**config.mk**
```make
export PLATFORM = ihp-sg13g2
export DESIGN_NAME = counter_4bit
export DESIGN_NICKNAME = d
export VERILOG_FILES = /design/src/rtl/counter_4bit.sv
export SDC_FILE = /design/constraint.sdc
export NUM_CORES = 1
export LEC_CHECK = 0
export BUFFER_PORTS_ARGS = -buffer_cell sg13g2_buf_2
export CAP_MARGIN = 20
export CORE_AREA = 22 22 85 88
export CTS_BUF_LIST = sg13g2_buf_16
export CTS_CLUSTER_SIZE = 8
export DETAILED_ROUTE_END_ITERATION = 10
export DIE_AREA = 0 0 107 110
export GPL_TIMING_DRIVEN = 0
export RECOVER_POWER = 100
export SYNTH_ARGS = -nofsm -noshare
export SYNTH_HDL_FRONTEND = slang
export SYNTH_SLANG_ARGS = --single-unit
```
**constraint.sdc**
```tcl
create_clock -name clk -period 0.85 [get_ports clk]
set_input_delay 0.17 -clock clk [delete_from_list [all_inputs] [get_ports clk]]
set_output_delay 0.17 -clock clk [all_outputs]
set_load 0.03 [all_outputs]
```
**src/rtl/counter_4bit.sv**
```systemverilog
// Free-running modulo-(MAX_VAL+1) up-counter with enable and a registered wrap pulse.
// Both outputs come straight from flops, so this block can be cascaded without adding combinational depth.
module counter_4bit #(
    parameter int unsigned           WIDTH   = 4,
    parameter logic [WIDTH-1:0]      MAX_VAL = {WIDTH{1'b1}}
) (
    input  logic             clk,
    input  logic             reset,
    input  logic             enable,
    output logic [WIDTH-1:0] counter,
    output logic             wrap
);

    logic [WIDTH-1:0] count_r;
    logic [WIDTH-1:0] count_next_s;
    logic             wrap_r;
    logic             wrap_next_s;
    logic             at_max_s;

    assign at_max_s = (count_r == MAX_VAL);

    // Next count and wrap: enable advances the count and folds MAX_VAL back to zero; otherwise the count holds.
    always_comb begin
        count_next_s = count_r;
        wrap_next_s  = 1'b0;
        if (enable) begin
            if (at_max_s) begin
                count_next_s = {WIDTH{1'b0}};
                wrap_next_s  = 1'b1;
            end else begin
                count_next_s = count_r + WIDTH'(1'b1);
                wrap_next_s  = 1'b0;
            end
        end else begin
            count_next_s = count_r;
            wrap_next_s  = 1'b0;
        end
    end

    // State register; reset overrides any pending count or wrap.
    always_ff @(posedge clk) begin
        if (reset) begin
            count_r <= {WIDTH{1'b0}};
            wrap_r  <= 1'b0;
        end else begin
            count_r <= count_next_s;
            wrap_r  <= wrap_next_s;
        end
    end

    assign counter = count_r;
    assign wrap    = wrap_r;

endmodule

```
==> reports/qor.csv, run 1 <==
metric,value,unit
Syn Inst Count,19,
Hold Path Stages,2,
CP bufs+invs,1,
total negative slack,0,ps
synthesized area per cell,20.1,um^2
layout cell share with drive strength beyond 1,0.147,
CP startpoint kind,register,
WS Path Type,register to output pin,
Hold Path Class,input port to register,
"Seq/Total Area, Yosys",0.640,
VDD IR max,0.793,mV
"delay-heaviest family, CP",flip-flops,
GRT Util Overall,0.0102,
max cap viols,0,
relative slew slack,0.942,
Inst Count DP,30,
DRC,0,
final estimated routing congestion in global placement,0.453,
Cell variety after synth,9,
crit-path max FO,5,
site row count,17,
part of the cycle the worst path needs,0.795,
Port Buffers,7,
largest net degree at the start of global routing,6,
Avg WL per Cell,20.4,um
R2R depth,3,
Post-CTS Resized,0,
Final Hold Vio Count,0,
1st-pass router iterations,2,
"Setup Fix Bufs, Post-CTS",0,
Final #Nets,38,
clock buffer count from CTS,3,
Final HPWL DP,570,um
Worst-Margin Slew,145,ps
Via-to-Cell Ratio,4.18,
post-route minimum period,676,ps
Critical Path Sink Type,output pin,
Via Count,142,
Finished Core Util,0.150,
crit-path cells,buf_1,
drt total wl,693,um
WP data required,680,ps
initial antenna violation count,0,
Hold EP,counter[0]$_SDFFE_PP0P_,
ANT nets after route,0,
slowest cell on the critical path,dfrbpq_1,
Synth area leaders,"dfrbpq_1 64%, xor2_1 11%, nor2_1 7.6%",
Starting Density,0.0947,
"Remaining Overflow, GRT",0,
total power divided by cell area,1640,nW/um^2
max-fanout violation count,0,
top cell type's share of synthesized area,0.640,
P&R area growth vs syn,58.8,%
Worst R2R Setup Slack,190,ps
vias in the first global route,169,
"FF+latch count, synth",5,
I/O Pins,8,
n_taps,0,
hold buffer count at CTS,0,
Pleak,216,nW
Root Driver,buf_16,
die height,110,um
n_diodes,0,
clock skew,0.188,ps
outcome,completed,
CTS sink count,5,
cell area after synthesis,383,um^2
Setup-failing EPs final,0,
Fillers,307,
reg2reg end,counter[3]$_SDFFE_PP0P_,
fin area,608,um^2
FMAX,1480,MHz
"Clk Latency, worst-skew pair",120,ps
Core Area,4040,um^2
htree depth,1,
CP max stage delay,210,ps
clock tree from TritonCTS,built,
placed cell areas,475,um^2
Max Root-Sink Buffers,2,
Pins Over Slew Limit,0,
worst r2r src,counter[0]$_SDFFE_PP0P_,
total power,996,uW
Worst-path clk slew,20,ps
hold_sp,reset,
Die ar.,11800,um^2
Yosys warnings,1,
First DRT Iteration DRCs,7,
die width,107,um
"area leader, netlist",dfrbpq_1,
critical path data arrival time,510,ps
first-pass GRT wire length,1.08,mm
RSZ-0062 raised after global routing,false,
Non-Filler Instances,34,
## power breakdown
part           internal [mW]  total (mW)  switching (mW)
logic                 0.0116      0.0323          0.0208
clock network          0.515       0.625           0.110
registers              0.332       0.338         0.00685
## cell usage after synthesis (all sizes together)
master,instances
xnor2,1
nand2,2
nor2,4
tiehi,1
xor2,3
nor3,1
nand4,1
nand3,1
dfrbpq,5
## kinds of logic after synthesis
kind of cell / synth area share
simple gates: 0.190
other cells: 0.0190
xor+xnor: 0.152
flops: 0.640
## cell type report
class	instances	area (um^2)	area share
tie	5	36.3	0.0597
multi-input combinational	13	131	0.215
timing repair buffer	7	54.4	0.0896
clock buffer	3	136	0.224
clock inverter	1	5.44	0.00896
sequential	5	245	0.403
## metrics by stage
stage	hold WS, ps	setup slack, ps
after detailed placement	288	185
after CTS	206	174
after global placement	291	188
final	204	174
after global routing	209	134
after floorplan	226	128
## placed cells by master (no fill, tap or decap), types with 2 or more instances in the layout
cell type	instances
dfrbpq_1	5
buf_16	3
xor2_1	3
buf_1	5
nand2_1	2
nor2_1	4
buf_2	2
tiehi	5
## state kept, by name, summed over array words and instances (netlist names)
register / count
counter: 4
wrap: 1
## worst max path at each step
stage	depth (start not counted)	to	slack [ps]	startpoint
2_1_floorplan	3	counter[3]$_SDFFE_PP0P_	130	counter[0]$_SDFFE_PP0P_
3_3_place_gp	3	counter[3]$_SDFFE_PP0P_	190	counter[0]$_SDFFE_PP0P_
3_5_place_dp	3	counter[3]$_SDFFE_PP0P_	180	counter[0]$_SDFFE_PP0P_
4_1_cts	3	counter[3]$_SDFFE_PP0P_	170	counter[0]$_SDFFE_PP0P_
5_1_grt	3	counter[3]$_SDFFE_PP0P_	130	counter[1]$_SDFFE_PP0P_
6_report	1	counter[0]	170	counter[0]$_SDFFE_PP0P_
## layer usage
layer	wire, um	GRT usage
Metal5	0	0
Metal4	0	0
Metal3	224	0.0124
Metal2	469	0.0302
Note: power is estimated with default switching activity, not from simulation.
==> inputs of run 2 (changes only) <==
- ABC_AREA: not set -> 1
- clock period: 0.85 -> 0.8 ns (I/O delays scaled with it)
==> run 2 against run 1 <==
Net effect:
- hold slack worse by 16 ps
- setup slack worse by 66 ps
- non-clock buffer count unchanged
- sequential cell count unchanged
- critical endpoint is now counter[3]$_SDFFE_PP0P_
- largest power group unchanged
==> reports/qor.csv, run 2 <==
metric,value,unit,change
Max Root-Sink Buffers,2,,unchanged
largest net degree at the start of global routing,5,,-1
First DRT Iteration DRCs,3,,-4
layout cell share with drive strength beyond 1,0.237,,+0.0898
CP max stage delay,190,ps,-20 ps
"Setup Fix Bufs, Post-CTS",0,,unchanged
"area leader, netlist",dfrbpq_1,,
CTS sink count,5,,unchanged
Core Area,4040,um^2,unchanged
reg2reg end,counter[3]$_SDFFE_PP0P_,,
total power,1.05,mW,+5.4%
Critical Path Sink Type,register,,
DRC,0,,unchanged
top cell type's share of synthesized area,0.608,,-0.0317
Cell variety after synth,10,,+1
P&R area growth vs syn,55.0,%,
max FFs per register,4,,unchanged
critical path endpoint,counter[3]$_SDFFE_PP0P_,,
Pins Over Slew Limit,0,,unchanged
Worst-path clk slew,20,ps,about the same
Synth area leaders,"dfrbpq_1 61%, nor2_1 9.0%, nor2b_2 6.3%",,
largest family of logic cells by synthesized area,simple AND/OR/NAND/NOR gates,,
hold buffer count at CTS,0,,unchanged
Final Hold Vio Count,0,,unchanged
first-pass GRT wire length,1.15,mm,+6.7%
htree depth,1,,unchanged
initial antenna violation count,0,,unchanged
worst setup path start,counter[0]$_SDFFE_PP0P_,,
post-route minimum period,692,ps,
Fillers,311,,+1.3%
ys flop type,dfrbpq_1,,
"Clk Latency, worst-skew pair",120,ps,about the same
Port Buffers,7,,unchanged
outcome,completed,,
GRT Util Overall,0.0102,,unchanged
"FF+latch count, synth",5,,unchanged
clock buffer count from CTS,3,,unchanged
R2R depth,5,,+2
max-fanout violation count,0,,unchanged
site row count,17,,unchanged
clock skew,0.398,ps,+0.210 ps
most frequent cells in the layout,"5 x nor2_1, 5 x dfrbpq_1, 5 x tiehi, 5 x buf_1",,
relative slew slack,0.942,,about the same
top post-synthesis cells by count,"5 x dfrbpq_1, 5 x nor2_1",,
slowest cell on the critical path,dfrbpq_1,,
die height,110,um,unchanged
Avg WL per Cell,19.4,um,-5.0%
I/O Pins,8,,unchanged
Hold Path Class,input port to register,,
critical path data arrival time,690,ps,+180 ps
FMAX,1440,MHz,
Starting Density,0.0997,,+0.00494
worst r2r src,counter[0]$_SDFFE_PP0P_,,
total power divided by cell area,1680,nW/um^2,+2.6%
Die ar.,11800,um^2,unchanged
Pleak,215,nW,-0.49%
VDD IR max,1.41,mV,+78%
WP data required,800,ps,+120 ps
Hold Slack,188,ps,-15.9 ps
drt total wl,736,um,+6.2%
Root Driver,buf_16,,
post-synthesis simple-gate area fraction,0.347,,+0.157
Via-to-Cell Ratio,4.74,,+13%
"Remaining Overflow, GRT",0,,unchanged
Compound-Gate Fraction of Synth Area,0,,unchanged
Final #Nets,42,,+11%
synthesized area per cell,17.5,um^2,-13%
final estimated routing congestion in global placement,0.471,,+3.8%
clock tree from TritonCTS,built,,
n_diodes,0,,unchanged
die width,107,um,unchanged
RSZ-0062 raised after global routing,false,,
CP startpoint kind,register,,
Post-CTS Resized,0,,unchanged
Setup-failing EPs final,0,,unchanged
crit-path max FO,4,,-1
Syn Inst Count,23,,+4
"Seq/Total Area, Yosys",0.608,,-0.0317
total negative slack,0,ps,unchanged
1st-pass router iterations,2,,unchanged
part of the cycle the worst path needs,0.866,,
crit-path cells,"nand2_1, nor2b_2, nand3_1, nand2_1, nor2b_2",,
Worst-Margin Slew,146,ps,+1.01 ps
XOR/XNOR Fraction of Synth Area,0,,-0.152
ANT nets after route,0,,unchanged
max cap viols,0,,unchanged
Yosys warnings,1,,unchanged
mux contribution to synthesized area,0,,unchanged
n_taps,0,,unchanged
cell area after synthesis,403,um^2,+5.2%
WS Path Type,register to register,,
Via Count,180,,+27%
vias in the first global route,195,,+15%
Worst R2R Setup Slack,110,ps,-80 ps
## run 2: changes by cell type after synthesis
cell / before / now
inv_1: 0 / 2
nand2_2: 0 / 2
nand2b_2: 0 / 1
nand4_1: 1 / 0
nor2_1: 4 / 5
nor2b_2: 0 / 2
nor3_1: 1 / 2
xnor2_1: 1 / 0
xor2_1: 3 / 0
## run 2: kinds of logic after synthesis
family / count (synthesis)
buffers and inverters: 2
flip-flops: 5
other: 1
AND/OR/NAND/NOR: 15
## run 2: layout make-up
class / count / area, um^2 / area share
Clock inverter: 1 / 5.44 / 0.00872
Timing Repair Buffer: 7 / 54.4 / 0.0872
Clock buffer: 3 / 136 / 0.218
Inverter: 2 / 10.9 / 0.0174
Sequential cell: 5 / 245 / 0.392
Multi-Input combinational cell: 15 / 136 / 0.218
Tie cell: 5 / 36.3 / 0.0581
## run 2: stage by stage
step                std cells  worst slack, ps  instance area (um^2)  utilization
detailed placement         34              113                   495        0.123
global placement           34              120                   495        0.123
floorplan                  27             72.7                   432            -
CTS                        38              115                   637        0.158
global route               38             64.0                   624        0.154
finish                     38              108                   624        0.154
## run 2: worst min path at each step
| stage | startpoint | to | depth (start not counted) |
|---|---|---|---|
| 2_1_floorplan | reset | wrap$_SDFF_PP0_ | 1 |
| 3_5_place_dp | counter[1]$_SDFFE_PP0P_ | counter[1]$_SDFFE_PP0P_ | 2 |
| 5_1_grt | reset | wrap$_SDFF_PP0_ | 2 |
| 6_report | reset | wrap$_SDFF_PP0_ | 2 |
| 3_3_place_gp | counter[3]$_SDFFE_PP0P_ | wrap$_SDFF_PP0_ | 2 |
| 4_1_cts | reset | counter[0]$_SDFFE_PP0P_ | 2 |
## run 2: critical path: cells and delay by family, from the launching register on
family	cells	cell delay, ps
and+or+nand+nor	5	390
DFF	1	190
## run 2: power by group
part / switching (mW) / internal, mW / total (mW)
Combinational: 0.0200 / 0.0111 / 0.0311
Sequential: 0.00343 / 0.349 / 0.352
Clock: 0.118 / 0.547 / 0.666
## run 2: metal layers
| metal | GRT usage | share of wire | wire [um] |
|---|---|---|---|
| Metal5 | 0 | 0 | 0 |
| Metal3 | 0.0207 | 0.60 | 438 |
| Metal2 | 0.0196 | 0.40 | 297 |
| Metal4 | 0 | 0 | 0 |
==> inputs of run 3 (changes only) <==
- GPL_TIMING_DRIVEN: 0 -> not set
==> run 3 against run 2 <==
Net effect:
- first-iteration DRC count up 33%
- die area did not move
- total power is essentially flat
==> reports/qor.csv, run 3 (synthesis gave the netlist of run 2 again) <==
metric,value,unit,change
Worst-Margin Slew,143,ps,-2.84 ps
layout cell share with drive strength beyond 1,0.263,,+0.0263
max FFs per register,4,,unchanged
Setup-failing EPs final,0,,unchanged
Metal3 WL,415,um,-5.3%
WL Metal2,310,um,+4.4%
VDD IR max,0.741,mV,-47%
final estimated routing congestion in global placement,0.470,,about the same
FMAX,1470,MHz,+1.6%
n_diodes,0,,unchanged
Final Hold Vio Count,0,,unchanged
Via Count,176,,-2.2%
Via-to-Cell Ratio,4.63,,-2.2%
htree depth,1,,unchanged
Pins Over Slew Limit,0,,unchanged
First DRT Iteration DRCs,4,,+1
P&R area growth vs syn,55.9,%,
Seq. cell area,245,um^2,unchanged
Worst-path clk slew,20,ps,about the same
DR top layer,Metal4,,
Port Buffers,7,,unchanged
RSZ-0062 raised after global routing,false,,
Starting Density,0.0997,,unchanged
"Remaining Overflow, GRT",0,,unchanged
critical path data arrival time,680,ps,about the same
GRT Util Overall,0.0102,,+0.0000899
n_taps,0,,unchanged
ANT nets after route,0,,unchanged
initial antenna violation count,0,,unchanged
Critical Path Sink Type,register,,
clock tree from TritonCTS,built,,
DRC,0,,unchanged
first-pass GRT wire length,1.12,mm,-3.1%
clock buffer count from CTS,3,,unchanged
largest net degree at the start of global routing,5,,unchanged
die height,110,um,unchanged
hold buffer count at CTS,0,,unchanged
drt total wl,731,um,-0.68%
Pleak,215,nW,about the same
max-fanout violation count,0,,unchanged
routed wl Metal4,5,um,+5 um
Root Driver,buf_16,,
Max Root-Sink Buffers,2,,unchanged
relative slew slack,0.943,,+0.00113
Core Area,4040,um^2,unchanged
Avg WL per Cell,19.2,um,-0.68%
most frequent cells in the layout,"5 x nor2_1, 5 x dfrbpq_1, 5 x tiehi, 5 x buf_1",,
Worst R2R Setup Slack,120,ps,about the same
Hold Slack,190,ps,+1.12 ps
CP startpoint kind,register,,
clock skew,0.421,ps,+0.0231 ps
post-route minimum period,681,ps,-10.9 ps
WS Path Type,register to register,,
max cap viols,0,,unchanged
1st-pass router iterations,3,,+1
part of the cycle the worst path needs,0.852,,-0.0137
total negative slack,0,ps,unchanged
site row count,17,,unchanged
total power divided by cell area,1670,nW/um^2,-0.51%
outcome,completed,,
Hold Path Class,input port to register,,
WP data required,800,ps,about the same
Die ar.,11800,um^2,unchanged
Post-CTS Resized,0,,unchanged
"Clk Latency, worst-skew pair",120,ps,about the same
"Setup Fix Bufs, Post-CTS",0,,unchanged
Final HPWL DP,604,um,
CTS sink count,5,,unchanged
Multi-input gate area,140,um^2,+2.7%
Fillers,311,,unchanged
die width,107,um,unchanged
I/O Pins,8,,unchanged
Final #Nets,42,,unchanged
crit-path max FO,4,,unchanged
vias in the first global route,175,,-10%
==> run 3: cell types whose count changed in the layout (fill, tap and decap cells not counted) <==
cell | previous run | this run
nand2_1 | 3 | 2
nand2_2 | 1 | 2
==> run 3: worst paths after layout <==
path                        endpoint  depth (start not counted)                    start
min          counter[0]$_SDFFE_PP0P_                          2                    reset
min reg2reg  counter[1]$_SDFFE_PP0P_                          2  counter[1]$_SDFFE_PP0P_
max          counter[3]$_SDFFE_PP0P_                          5  counter[0]$_SDFFE_PP0P_
max reg2reg  counter[3]$_SDFFE_PP0P_                          5  counter[0]$_SDFFE_PP0P_
==> run 3: stage by stage <==
stage / total power [mW] / instances / util / area (um^2) / setup slack (ps)
3_3_place_gp: 0.387 / 34 / 0.123 / 495 / 136
2_1_floorplan: 0.375 / 27 / - / 432 / 72.7
3_5_place_dp: 0.388 / 34 / 0.123 / 495 / 104
5_1_grt: 1.07 / 38 / 0.155 / 628 / 41.3
4_1_cts: 1.06 / 38 / 0.158 / 637 / 119
6_report: 1.05 / 38 / 0.155 / 628 / 119
==> run 3: report_power, final <==
part           internal, mW  switching [mW]
clock network         0.547           0.118
registers             0.349         0.00366
logic                0.0114          0.0202
total                 0.907           0.142
==> run 3: layout make-up <==
class / instances / area share
multi-input combinational: 15 / 0.223
tie: 5 / 0.0578
clock buffer: 3 / 0.217
sequential: 5 / 0.390
timing repair buffer: 7 / 0.0867
inverter: 2 / 0.0173
clock inverter: 1 / 0.00867
==> run 3: worst max-delay path, cell delays in order (launching register included) <==
cell	delay, ps
dfrbpq_1	190
nand2_2	70
nor2b_2	90
nand3_1	110
nand2_1	70
nor2b_2	30
==> run 3: metal layers <==
layer | GRT usage | vias to the layer above
Metal3 | 0.0191 | 2
Metal5 | 0 | -
Metal1 | - | 98
Metal4 | 0 | 0
Metal2 | 0.0221 | 76
